$ cat src/rtl/imem_ctrl_pkg.sv
// Shared types and constants for the instruction-memory boot controller.
package imem_ctrl_pkg;

    localparam int          XLEN_DEF = 32;
    localparam logic [31:0] NOP_INST = 32'h0000_0013;

    typedef enum logic [1:0] {
        ST_LOAD = 2'b00,
        ST_RUN  = 2'b01,
        ST_ERR  = 2'b10
    } state_e;

endpackage

$ cat src/rtl/imem_fetch_guard.sv
// Fetch address guard: flags misaligned or beyond-image PCs and substitutes a NOP.
// Purely combinational, zero latency; no backpressure.
module imem_fetch_guard #(
    parameter int               XLEN     = imem_ctrl_pkg::XLEN_DEF,
    parameter int               AW       = 6,
    parameter logic [XLEN-1:0]  NOP_INST = imem_ctrl_pkg::NOP_INST
) (
    input  logic [XLEN-1:0] fetch_addr_i,
    input  logic [AW:0]     load_count_i,
    input  logic [XLEN-1:0] mem_rdata_i,
    output logic [XLEN-1:0] inst_o,
    output logic            fault_o
);

    logic [XLEN-3:0] word_idx;

    // Full upper address is compared so a large PC can never alias into the image.
    assign word_idx = fetch_addr_i[XLEN-1:2];
    assign fault_o  = (fetch_addr_i[1:0] != 2'b00) || (word_idx >= (XLEN-2)'(load_count_i));
    assign inst_o   = fault_o ? NOP_INST : mem_rdata_i;

endmodule

$ cat src/rtl/imem_boot_ctrl.sv
// Boot/arbitration controller for the fetch instruction memory: loads an image, then hands off to fetch.
// Fetch path zero latency; loader ready only in LOAD. Optional checksum check under IMEM_CKSUM_EN.
module imem_boot_ctrl #(
    parameter int               XLEN     = imem_ctrl_pkg::XLEN_DEF,
    parameter int               DEPTH    = 40,
    parameter int               AW       = $clog2(DEPTH),
    parameter logic [XLEN-1:0]  NOP_INST = imem_ctrl_pkg::NOP_INST
) (
    input  logic            clk,
    input  logic            reset,
    input  logic            ld_valid,
    output logic            ld_ready,
    input  logic [XLEN-1:0] ld_data,
    input  logic            ld_last,
    input  logic            reload_req,
    input  logic [XLEN-1:0] fetch_addr,
    output logic [XLEN-1:0] fetch_inst,
    output logic            fetch_fault,
    output logic            cpu_hold,
    output logic            pc_clear,
    output logic            mem_we,
    output logic [AW-1:0]   mem_addr,
    output logic [XLEN-1:0] mem_wdata,
    input  logic [XLEN-1:0] mem_rdata,
    output logic [AW:0]     load_count,
`ifdef IMEM_CKSUM_EN
    input  logic [XLEN-1:0] cksum_exp,
    output logic [XLEN-1:0] cksum_o,
`endif
    output logic [1:0]      state_o
);

    import imem_ctrl_pkg::*;

    localparam logic [AW:0] LAST_IDX = (AW+1)'(DEPTH-1);
    localparam logic [AW:0] CNT_ONE  = (AW+1)'(1);

    state_e          state_q, state_d;
    logic [AW:0]     cnt_q, cnt_d;
    logic            pc_clear_q, pc_clear_d;
    logic            xfer;
    logic            cksum_bad;
    logic [XLEN-1:0] guard_inst;
    logic            guard_fault;

`ifdef IMEM_CKSUM_EN
    logic [XLEN-1:0] cksum_q, cksum_d;
    assign cksum_bad = ld_last && ((cksum_q + ld_data) != cksum_exp);
    assign cksum_o   = cksum_q;
`else
    assign cksum_bad = 1'b0;
`endif

    imem_fetch_guard #(
        .XLEN     (XLEN),
        .AW       (AW),
        .NOP_INST (NOP_INST)
    ) u_guard (
        .fetch_addr_i (fetch_addr),
        .load_count_i (cnt_q),
        .mem_rdata_i  (mem_rdata),
        .inst_o       (guard_inst),
        .fault_o      (guard_fault)
    );

    always_comb begin
        state_d     = state_q;
        cnt_d       = cnt_q;
        pc_clear_d  = 1'b0;
        ld_ready    = 1'b0;
        xfer        = 1'b0;
        cpu_hold    = 1'b1;
        mem_we      = 1'b0;
        mem_addr    = fetch_addr[AW+1:2];
        fetch_inst  = NOP_INST;
        fetch_fault = 1'b0;
`ifdef IMEM_CKSUM_EN
        cksum_d     = cksum_q;
`endif
        case (state_q)
            ST_LOAD: begin
                // Ready is held low while reset is asserted, even though the state reads LOAD.
                ld_ready = reset;
                xfer     = ld_valid && reset;
                mem_we   = xfer;
                mem_addr = cnt_q[AW-1:0];
                if (xfer) begin
                    cnt_d = cnt_q + CNT_ONE;
`ifdef IMEM_CKSUM_EN
                    cksum_d = cksum_q + ld_data;
`endif
                    if (ld_last || (cnt_q == LAST_IDX)) begin
                        if (cksum_bad) begin
                            state_d = ST_ERR;
                        end else begin
                            state_d    = ST_RUN;
                            pc_clear_d = 1'b1;
                        end
                    end
                end
            end
            ST_RUN: begin
                cpu_hold    = 1'b0;
                fetch_inst  = guard_inst;
                fetch_fault = guard_fault;
                if (reload_req) begin
                    state_d = ST_LOAD;
                    cnt_d   = '0;
`ifdef IMEM_CKSUM_EN
                    cksum_d = '0;
`endif
                end
            end
            ST_ERR: begin
                if (reload_req) begin
                    state_d = ST_LOAD;
                    cnt_d   = '0;
`ifdef IMEM_CKSUM_EN
                    cksum_d = '0;
`endif
                end
            end
            default: begin
                state_d = ST_LOAD;
                cnt_d   = '0;
            end
        endcase
    end

    always_ff @(posedge clk or negedge reset) begin
        if (!reset) begin
            state_q    <= ST_LOAD;
            cnt_q      <= '0;
            pc_clear_q <= 1'b0;
`ifdef IMEM_CKSUM_EN
            cksum_q    <= '0;
`endif
        end else begin
            state_q    <= state_d;
            cnt_q      <= cnt_d;
            pc_clear_q <= pc_clear_d;
`ifdef IMEM_CKSUM_EN
            cksum_q    <= cksum_d;
`endif
        end
    end

    assign mem_wdata  = ld_data;
    assign load_count = cnt_q;
    assign pc_clear   = pc_clear_q;
    assign state_o    = state_q;

endmodule

$ cat config.mk
export PLATFORM = asap7
export DESIGN_NAME = imem_boot_ctrl
export DESIGN_NICKNAME = d
export VERILOG_FILES = /design/src/rtl/imem_ctrl_pkg.sv /design/src/rtl/imem_fetch_guard.sv /design/src/rtl/imem_boot_ctrl.sv
export SDC_FILE = /design/constraint.sdc
export NUM_CORES = 1
export LEC_CHECK = 0
export BUFFER_PORTS_ARGS = -buffer_cell BUFx2_ASAP7_75t_R
export CORE_MARGIN = 2
export CORE_UTILIZATION = 37
export CORNER = WC
export DETAILED_ROUTE_END_ITERATION = 16
export GPL_ROUTABILITY_DRIVEN = 0
export PLACE_DENSITY = 0.94
export SLEW_MARGIN = 10
export SYNTH_ARGS = -nofsm -noshare
export SYNTH_HDL_FRONTEND = slang
export SYNTH_SLANG_ARGS = --single-unit
$ cat constraint.sdc
# times in ps, capacitances in fF
create_clock -name clk -period 1210 [get_ports clk]
set_clock_uncertainty 15 [all_clocks]
set_input_delay 242 -clock clk [delete_from_list [all_inputs] [get_ports clk]]
set_output_delay 242 -clock clk [all_outputs]
set_load 5 [all_outputs]
==> results.sh, run 1 <==
export IMPL_run_status="finished clean"
export IMPL_cts_h_tree_depth=1
export IMPL_postCtsSetupBuffers=0
export IMPL_grt_overflow=0
export IMPL_final_antenna_net_count=0
export IMPL_ys_warnings_count=1
export IMPL_detail_route_first_pass_iterations=2
export IMPL_dp_hpwl_um=584
export IMPL_clkPwrFrac=0.128
export IMPL_syn_avg_cell_area_um2=0.112
export IMPL_ys_seq_area_frac=0.188
export IMPL_fmax_mhz=1050
export IMPL_cp_cell_sequence="BUFx2, OA211x2, AO221x1, OAI21x1, BUFx2, AND4x2, BUFx2"
export IMPL_finalWorstPathRequiredPeriod_ps=951
export IMPL_die_w_um=11.0
export IMPL_detailed_route_drc_error_count=0
export IMPL_detailedPlace_worstSlack_ps=263
export IMPL_combPwrFrac=0.609
export IMPL_grt_start_max_net_pins=39
export IMPL_floorplan_rows=25
export IMPL_die_footprint_um2=121
export IMPL_clk_pin_slew_worst_paths_ps=25
export IMPL_post_route_period_util=0.786
export IMPL_post_route_cells_drive_above_1_share=0.716
export IMPL_setup_viol=0
export IMPL_power_switching_fraction=0.476
export IMPL_p_int_w=0.0000201
export IMPL_final_worst_setup_slack_ps=259
export IMPL_die_height_um=11.0
export IMPL_critical_path_top_cell_by_count="BUFx2_ASAP7_75t_R"
export IMPL_worstPathMaxFanout=27
export IMPL_post_layout_nonfiller_instances=300
export IMPL_max_slew_violation_count=0
export IMPL_core_region_area_um2=46.7
export IMPL_switching_power_w=0.0000185
export IMPL_timing_hold_worst_class="reg -> reg"
export IMPL_timing_max_slew_rel_slack=0.184
export IMPL_global_route_usage_total=0.0634
export IMPL_wirelength_um=665
export IMPL_clkLatencyLatePin_ps=58
export IMPL_root_buffer="BUFx2_ASAP7_75t_R"
export IMPL_setup_tns_final_ps=0
export IMPL_diodes=0
export IMPL_global_route_wire_length_before_repair_um=991
export IMPL_numClockSinks=9
export IMPL_detail_route_vias_per_cell=6.34
export IMPL_ctsResizeCount=0
export IMPL_synthesis_instances=163
export IMPL_ctsHoldBuffers=0
export IMPL_kind_of_end_point_of_the_critical_path="primary output"
export IMPL_cp_data_required_time_ps=953
export IMPL_power_static_leakage_nw=340
export IMPL_cts_tree="done"
export IMPL_min_path_cells=1
export IMPL_cts_max_path_buffers=2
export IMPL_placement_io_buffers=119
export IMPL_finish_net_count=352
export IMPL_share_seq_of_total_power=0.264
export IMPL_clock_buffer_count_from_cts=3
export IMPL_dr_vias=1901
export IMPL_area_delta_synth_final_pct=40.2
export IMPL_synth_seq_cells=9
export IMPL_fin_hold_ws_ps=96.8
export IMPL_postSynth_topFlopCell="DFFASRHQNx1_ASAP7_75t_R"
export IMPL_cp_start_kind="input port"
export IMPL_hold_violations=0
export IMPL_rr_worst_depth=4
export IMPL_power_density_cell_area_nw_per_um2=1530
export IMPL_cap_viol_max_count=0
export IMPL_path_class="in -> out"
export IMPL_ios=185
export IMPL_cp_data_arrival_time_ps=694
export IMPL_yosys_cell_types_count=33
export IMPL_tightestPinTransition_ps=261
export IMPL_finish_utilization=0.547
export IMPL_crit_slowest_cell="OAI21x1_ASAP7_75t_R"
export IMPL_route_detailed_wl_per_inst_um=2.22
export IMPL_post_synth_instance_area_um2=18.2
export IMPL_placed_cells=296
export IMPL_via_count_of_the_first_global_routing_pass=1817
export IMPL_asyncSetResetFlopFracSynth=1.00
export IMPL_grt_setup_unrepaired="no"
export IMPL_effective_utilization_at_floorplan=0.390
export IMPL_ir_drop_mv=0.401
export IMPL_worst_path_largest_cell_delay_ps=121
export IMPL_detailedRoute_firstIterationViolations=135
==> cell usage after synthesis, drive strengths merged, types with 2 or more instances <==
| library cell | number | area [um^2] |
|---|---|---|
| NAND3 | 4 | 0.642 |
| OR2 | 2 | 0.175 |
| NOR2 | 4 | 0.350 |
| INV | 11 | 0.481 |
| NAND2 | 4 | 0.350 |
| DFFASRHQN | 9 | 3.41 |
| AND4 | 30 | 3.48 |
| AND2 | 10 | 0.875 |
| OR4 | 8 | 0.860 |
| AOI21 | 3 | 0.350 |
| OA211 | 2 | 0.233 |
| BUF | 46 | 3.62 |
| AND3 | 3 | 0.262 |
| AO21 | 11 | 0.962 |
| XNOR2 | 2 | 0.321 |
==> per-layer routing <==
| metal | share of wire | wire (um) | global-route usage |
|---|---|---|---|
| M6 | 0.0015 | 1 | 0.00358 |
| M7 | 0 | 0 | 0 |
| M5 | 0.098 | 65 | 0.0381 |
| M4 | 0.19 | 127 | 0.0525 |
| M2 | 0.38 | 255 | 0.135 |
| M3 | 0.32 | 214 | 0.0907 |
==> power groups by stage <==
stage                     sequential, W   clock [W]  combinational, W
after global routing          0.0000105  0.00000530         0.0000248
after global placement        0.0000103           0         0.0000237
after detailed placement      0.0000104           0         0.0000239
final                         0.0000103  0.00000497         0.0000237
after floorplan              0.00000914           0         0.0000217
after CTS                     0.0000103  0.00000498         0.0000239
==> path summary, 6_finish.rpt <==
check	slack, ps	endpoint	start
max	259	fetch_inst[29]	fetch_addr[3]
min	97	load_count[3]$_DFFE_PN0P_	load_count[3]$_DFFE_PN0P_
max reg2reg	688	load_count[0]$_DFFE_PN0P_	state_o[0]$_DFFE_PN0P_
min reg2reg	97	load_count[3]$_DFFE_PN0P_	load_count[3]$_DFFE_PN0P_
max in group asynchronous	985	load_count[0]$_DFFE_PN0P_	reset
min in group asynchronous	168	pc_clear$_DFF_PN0_	reset
==> state kept, by name (all words and copies together), names as in the netlist <==
signal      flops
load_count      7
pc_clear        1
state_o         1
==> critical path: cells and delay by family <==
kind	cells	cell delay (ps)
AOI/OAI and AO/OA	3	224
buffers and inverters	3	166
and+or+nand+nor	1	58
==> cell families (layout without fill, tap and decap cells) <==
group           count (synthesis)  after routing  share of synthesized area
other cells                     2             10                    0.00481
compound gates                 23             23                      0.145
buf+inv                        57            136                      0.225
xor+xnor                        3              3                     0.0264
simple gates                   69             69                      0.411
flops                           9              9                      0.188
==> layout by cell type (no fill, tap or decap), types with 2 or more instances in the layout <==
cell type / n
AOI21x1_ASAP7_75t_R: 3
OA211x2_ASAP7_75t_R: 2
NOR2x1_ASAP7_75t_R: 4
AO21x1_ASAP7_75t_R: 11
OR2x2_ASAP7_75t_R: 2
TIEHIx1_ASAP7_75t_R: 9
AND3x1_ASAP7_75t_R: 3
OR4x1_ASAP7_75t_R: 5
XNOR2x2_ASAP7_75t_R: 2
INVx1_ASAP7_75t_R: 10
NAND3x1_ASAP7_75t_R: 4
OR4x2_ASAP7_75t_R: 3
NAND2x1_ASAP7_75t_R: 4
AND4x2_ASAP7_75t_R: 29
DFFASRHQNx1_ASAP7_75t_R: 9
AND2x2_ASAP7_75t_R: 10
BUFx2_ASAP7_75t_R: 125
==> cell type report <==
type | instances | area, um^2
timing repair buffer | 121 | 8.82
tie | 10 | 0.437
clock buffer | 4 | 0.292
tap | 50 | 1.46
inverter | 11 | 0.496
sequential | 9 | 3.41
fill | 266 | 21.1
multi-input combinational | 95 | 10.6
==> stage by stage <==
step / total power [W] / area, um^2
floorplan: 0.0000309 / 18.5
global placement: 0.0000341 / 25.2
detailed placement: 0.0000343 / 25.2
CTS: 0.0000392 / 25.5
global route: 0.0000406 / 25.5
finish: 0.0000390 / 25.5
(Power assumes the default switching activity.)
==> run 2, diff against run 1 <==
- CORE_UTILIZATION: 37 -> 31
- PLACE_DENSITY: 0.94 -> 0.85
- clock period: 1210 -> 762 ps (I/O delays scaled with it)
==> results.sh, run 2 (synthesis results as in run 1) <==
export IMPL_run_status="finished clean"
export IMPL_clk_pin_slew_worst_paths_ps=30
export IMPL_root_buffer="BUFx2_ASAP7_75t_R"
export IMPL_die_footprint_um2=136
export IMPL_cp_data_required_time_ps=595
export IMPL_grt_overflow=0
export IMPL_crit_start="fetch_addr[13]"
export IMPL_global_route_wire_length_before_repair_mm=1.01
export IMPL_via_count_of_the_first_global_routing_pass=1830
export IMPL_post_route_cell_area_um2=25.9
export IMPL_timing_max_slew_rel_slack=0.355
export IMPL_core_region_area_um2=55.1
export IMPL_cell_area_reported_after_detailed_placement_um2=25.5
export IMPL_grt_start_max_net_pins=39
export IMPL_fmax_mhz=1430
export IMPL_kind_of_end_point_of_the_critical_path="primary output"
export IMPL_power_static_leakage_nw=348
export IMPL_dp_hpwl_um=614
export IMPL_fin_hold_ws_ps=78.4
export IMPL_postCtsSetupBuffers=0
export IMPL_cp_start_kind="input port"
export IMPL_global_route_usage_total=0.0578
export IMPL_ctsResizeCount=0
export IMPL_floorplan_rows=27
export IMPL_dr_vias=1896
export IMPL_detail_route_vias_per_cell=6.22
export IMPL_detailedRoute_firstIterationViolations=57
export IMPL_setup_viol=0
export IMPL_grt_setup_unrepaired="no"
export IMPL_final_antenna_net_count=0
export IMPL_setup_tns_final_ps=0
export IMPL_ir_drop_mv=0.799
export IMPL_finalWorstPathRequiredPeriod_ps=699
export IMPL_largest_register_ffs=7
export IMPL_path_class="in -> out"
export IMPL_numClockSinks=9
export IMPL_placed_cells=301
export IMPL_area_delta_synth_final_pct=42.5
export IMPL_timing_hold_worst_class="in -> async"
export IMPL_cts_tree="done"
export IMPL_detailed_route_drc_error_count=0
export IMPL_die_w_um=11.7
export IMPL_post_route_period_util=0.917
export IMPL_cts_h_tree_depth=1
export IMPL_effective_utilization_at_floorplan=0.330
export IMPL_cp_data_arrival_time_ps=531
export IMPL_wirelength_um=701
export IMPL_crit_reg2reg_capture="load_count[3]$_DFFE_PN0P_"
export IMPL_mostFrequentLayoutCell="BUFx2_ASAP7_75t_R"
export IMPL_rrSetupSlack_ps=366
export IMPL_mostFrequentLayoutCells="BUFx2_ASAP7_75t_R, AND4x2_ASAP7_75t_R, AO21x1_ASAP7_75t_R"
export IMPL_max_slew_violation_count=0
export IMPL_r2r_start="state_o[0]$_DFFE_PN0P_"
export IMPL_route_detailed_wl_per_inst_um=2.30
export IMPL_post_layout_nonfiller_instances=305
export IMPL_ios=185
export IMPL_post_route_cells_drive_above_1_share=0.717
export IMPL_die_height_um=11.7
export IMPL_worstPathMaxFanout=33
export IMPL_diodes=0
export IMPL_placement_io_buffers=119
export IMPL_detail_route_first_pass_iterations=4
export IMPL_power_density_cell_area_nw_per_um2=2540
export IMPL_finish_net_count=353
export IMPL_tightestPinTransition_ps=206
export IMPL_clkLatencyLatePin_ps=57
export IMPL_ctsHoldBuffers=0
export IMPL_clock_buffer_count_from_cts=3
export IMPL_hold_violations=0
export IMPL_rr_worst_depth=6
export IMPL_cap_viol_max_count=0
export IMPL_cts_max_path_buffers=2
-- run 2: cell types whose count changed in the layout (fill, tap and decap cells not counted) --
cell / previous run / this run
BUFx3_ASAP7_75t_R: 0 / 1
BUFx2_ASAP7_75t_R: 125 / 123
BUFx6f_ASAP7_75t_R: 0 / 1
BUFx10_ASAP7_75t_R: 0 / 1
-- run 2: power by group --
group | switching, W | internal [W] | total [W] | leakage [nW]
Combinational | 0.0000215 | 0.0000168 | 0.0000386 | 323
Sequential | 0.00000440 | 0.0000114 | 0.0000158 | 18.3
Clock | 0.00000400 | 0.00000741 | 0.0000114 | 7.07
-- run 2: stage by stage --
step	worst slack (ps)	total power [W]	utilization
3_5_place_dp	67.8	0.0000550	0.463
6_report	63.4	0.0000659	0.470
4_1_cts	67.7	0.0000663	0.470
5_1_grt	58.6	0.0000683	0.470
3_3_place_gp	71.1	0.0000547	0.463
2_1_floorplan	122	0.0000489	-
-- run 2: worst max-delay path: stages --
cell and delay, ps:
BUFx2_ASAP7_75t_R 23, OR4x1_ASAP7_75t_R 60, OR5x1_ASAP7_75t_R 75, AOI211x1_ASAP7_75t_R 24, BUFx3_ASAP7_75t_R 74, AND4x2_ASAP7_75t_R 66, BUFx2_ASAP7_75t_R 45
-- run 2: how the worst max path moves through the flow --
| stage | endpoint | depth (start not counted) |
|---|---|---|
| after floorplan | fetch_inst[25] | 5 |
| after global placement | fetch_inst[15] | 7 |
| after detailed placement | fetch_inst[17] | 7 |
| after CTS | fetch_inst[17] | 7 |
| after global routing | fetch_inst[17] | 7 |
| final | fetch_inst[27] | 7 |
-- run 2: area by class of cell --
type	instances	area [um^2]
clock buffers	4	0.423
flip-flops and latches	9	3.41
multi-input cells	95	10.6
tie cells	10	0.437
inverters	11	0.496
fillers	306	29.2
well taps	54	1.57
repair buffers	122	8.98
-- run 2: per-layer routing --
layer | GRT usage | vias up | routed length [um]
M5 | 0.0304 | 12 | 60
M6 | 0.00273 | 0 | 1
M2 | 0.117 | 926 | 255
M1 | - | 719 | -
M4 | 0.0490 | 84 | 134
M3 | 0.0900 | 155 | 250
M7 | 0 | - | 0
==> run 3, diff against run 2 <==
- ABC_AREA: not set -> 1
- CORE_UTILIZATION: 31 -> 37
- RECOVER_POWER: not set -> 50
- clock period: 762 -> 600 ps (I/O delays scaled with it)
==> results.sh, run 3 <==
export IMPL_run_status="finished clean"
export IMPL_synth_common_cells="NAND2x1_ASAP7_75t_R, BUFx2_ASAP7_75t_R, NOR2x1_ASAP7_75t_R"
export IMPL_fmax_mhz=1720
export IMPL_ir_drop_mv=0.643
export IMPL_critical_path_endpoint="fetch_inst[21]"
export IMPL_detail_route_first_pass_iterations=2
export IMPL_detailedRoute_firstIterationViolations=68
export IMPL_detail_route_vias_per_cell=5.85
export IMPL_cp_start_kind="flip-flop"
export IMPL_rr_worst_depth=7
export IMPL_syn_avg_cell_area_um2=0.120
export IMPL_path_class="reg -> out"
export IMPL_setup_tns_final_ps=0
export IMPL_largest_register_ffs=7
export IMPL_cts_h_tree_depth=1
export IMPL_power_density_cell_area_nw_per_um2=2630
export IMPL_clk_pin_slew_worst_paths_ps=27
export IMPL_r2r_start="state_o[0]$_DFFE_PN0P_"
export IMPL_post_route_period_util=0.970
export IMPL_cp_cell_sequence="NAND2x2, NAND2x2, INVx1, NAND3x1, NOR2x2, BUFx6f, BUFx12f, NOR3x2, BUFx2"
export IMPL_placement_io_buffers=119
export IMPL_grt_start_max_net_pins=18
export IMPL_wl_m4_um=112
export IMPL_tightestPinTransition_ps=133
export IMPL_ys_seq_area_frac=0.125
export IMPL_global_route_wire_length_before_repair_mm=1.21
export IMPL_kind_of_end_point_of_the_critical_path="primary output"
export IMPL_yosys_area_top_type="DFFASRHQNx1_ASAP7_75t_R"
export IMPL_detailed_route_drc_error_count=0
export IMPL_dp_hpwl_um=722
export IMPL_cts_max_path_buffers=2
export IMPL_cp_data_required_time_ps=465
export IMPL_critical_path_top_cell_by_count="NAND2x2_ASAP7_75t_R"
export IMPL_root_buffer="BUFx2_ASAP7_75t_R"
export IMPL_cap_viol_max_count=0
export IMPL_hold_violations=0
export IMPL_mostFrequentLayoutCells="BUFx2_ASAP7_75t_R, NAND2x1_ASAP7_75t_R, NOR2x1_ASAP7_75t_R"
export IMPL_wirelength_um=800
export IMPL_max_slew_violation_count=0
export IMPL_ios=185
export IMPL_via_count_of_the_first_global_routing_pass=2201
export IMPL_ys_warnings_count=1
export IMPL_grt_overflow=0
export IMPL_area_delta_synth_final_pct=31.5
export IMPL_diodes=0
export IMPL_cts_tree="done"
export IMPL_asyncSetResetFlopFracSynth=1.00
export IMPL_final_antenna_net_count=0
export IMPL_finish_net_count=429
export IMPL_fin_hold_ws_ps=45.9
export IMPL_fillCellCount=406
export IMPL_setup_viol=0
export IMPL_dr_wl_m3_um=325
export IMPL_clkLatencyLatePin_ps=57
export IMPL_core_region_area_um2=71.4
export IMPL_grt_setup_unrepaired="no"
export IMPL_worst_path_largest_cell_delay_ps=118
export IMPL_synth_seq_cells=9
export IMPL_timing_hold_worst_class="in -> async"
export IMPL_die_height_um=12.6
export IMPL_postSynth_topFlopCell="DFFASRHQNx1_ASAP7_75t_R"
export IMPL_ctsHoldBuffers=0
export IMPL_route_detailed_wl_per_inst_um=2.06
export IMPL_clock_buffer_count_from_cts=3
export IMPL_mostFrequentLayoutCell="BUFx2_ASAP7_75t_R"
export IMPL_cp_data_arrival_time_ps=447
export IMPL_crit_slowest_cell="DFFASRHQNx1_ASAP7_75t_R"
export IMPL_crit_reg2reg_capture="load_count[6]$_DFFE_PN0P_"
export IMPL_post_route_cells_drive_above_1_share=0.532
export IMPL_crit_start="load_count[5]$_DFFE_PN0P_"
export IMPL_netlist_top_cells_area="DFFASRHQNx1_ASAP7_75t_R, NAND2x1_ASAP7_75t_R, NOR3x1_ASAP7_75t_R"
export IMPL_effective_utilization_at_floorplan=0.382
export IMPL_final_worst_setup_slack_ps=18.0
export IMPL_finalWorstPathRequiredPeriod_ps=582
export IMPL_dr_vias=2276
export IMPL_die_w_um=12.6
export IMPL_synthesis_instances=228
export IMPL_timing_max_slew_rel_slack=0.584
export IMPL_synth_most_common_cell="NAND2x1_ASAP7_75t_R"
export IMPL_detailedPlace_worstSlack_ps=32.0
export IMPL_floorplan_rows=31
export IMPL_power_static_leakage_nw=420
export IMPL_synth_top_cell_area_share=0.125
export IMPL_die_footprint_um2=158
export IMPL_worstPathMaxFanout=6
export IMPL_numClockSinks=9
export IMPL_rrSetupSlack_ps=179
export IMPL_post_synth_instance_area_um2=27.3
export IMPL_global_route_usage_total=0.0593
export IMPL_wl_m2_um=253
export IMPL_p_total_w=0.0000942
export IMPL_yosys_cell_types_count=31
export IMPL_post_layout_nonfiller_instances=389
export IMPL_placed_cells=380
run 3: changes by cell type after synthesis, sizes merged, moves of 3 or more:
cell   previous run  this run
AND2             10         3
AND4             30         1
INV              11        21
NAND2             4        48
NAND3             4         7
NOR2              4        33
NOR3              1        30
OR4               8         1
run 3: worst min-delay path by stage:
stage / start / cells past startpoint / slack [ps] / endpoint
floorplan: load_count[2]$_DFFE_PN0P_ / 1 / 74 / load_count[2]$_DFFE_PN0P_
global placement: load_count[2]$_DFFE_PN0P_ / 1 / 78 / load_count[2]$_DFFE_PN0P_
detailed placement: load_count[2]$_DFFE_PN0P_ / 1 / 79 / load_count[2]$_DFFE_PN0P_
CTS: reset / 1 / 46 / load_count[3]$_DFFE_PN0P_
global route: reset / 1 / 43 / load_count[3]$_DFFE_PN0P_
finish: reset / 1 / 46 / load_count[3]$_DFFE_PN0P_
run 3: per-stage QoR:
| stage | instance area [um^2] | util |
|---|---|---|
| global placement | 34.8 | 0.487 |
| CTS | 35.2 | 0.493 |
| detailed placement | 34.8 | 0.487 |
| floorplan | 27.6 | - |
| finish | 35.9 | 0.502 |
| global route | 35.9 | 0.502 |
run 3: logic make-up after synthesis:
group	Yosys count	share of synthesized area
AND/OR/NAND/NOR	126	0.582
buffers and inverters	68	0.196
AO/OA/AOI/OAI	23	0.0930
flip-flops	9	0.125
other	2	0.00321
run 3: timing repair:
action                     in CTS  in global routing
gates cloned                    0                  1
hold endpoints to repair        0                  0
setup endpoints to repair      29                 30
gates resized for setup         1                 10
pin swaps                       0                  1
setup buffers                   1                  3
run 3: layout make-up:
cell class                      count  area, um^2  share of cell area
Clock buffer                        4       0.292             0.00813
Sequential cell                     9        3.41              0.0951
Multi-Input combinational cell    149        18.4               0.513
Tie cell                           10       0.437              0.0122
Inverter                           21        1.01              0.0280
Timing Repair Buffer              134        10.5               0.293
Tap cell                           62        1.81              0.0504
run 3: where the power goes:
group	total [W]	internal [W]	switching (W)	leakage [nW]
Combinational	0.0000659	0.0000244	0.0000411	398
Sequential	0.0000182	0.0000143	0.00000388	18.2
Clock	0.0000100	0.00000524	0.00000479	3.77
run 3: per-layer routing:
metal | share of wire | track usage
M2 | 0.32 | 0.111
M3 | 0.41 | 0.103
M4 | 0.14 | 0.0370
M5 | 0.13 | 0.0432
M6 | 0.0025 | 0.00266
M7 | 0 | 0
run 3: worst max-delay path: cells and delay by family (launching register included):
kind	cells	cell delay, ps
buffers and inverters	4	130
DFF	1	118
and+or+nand+nor	5	138
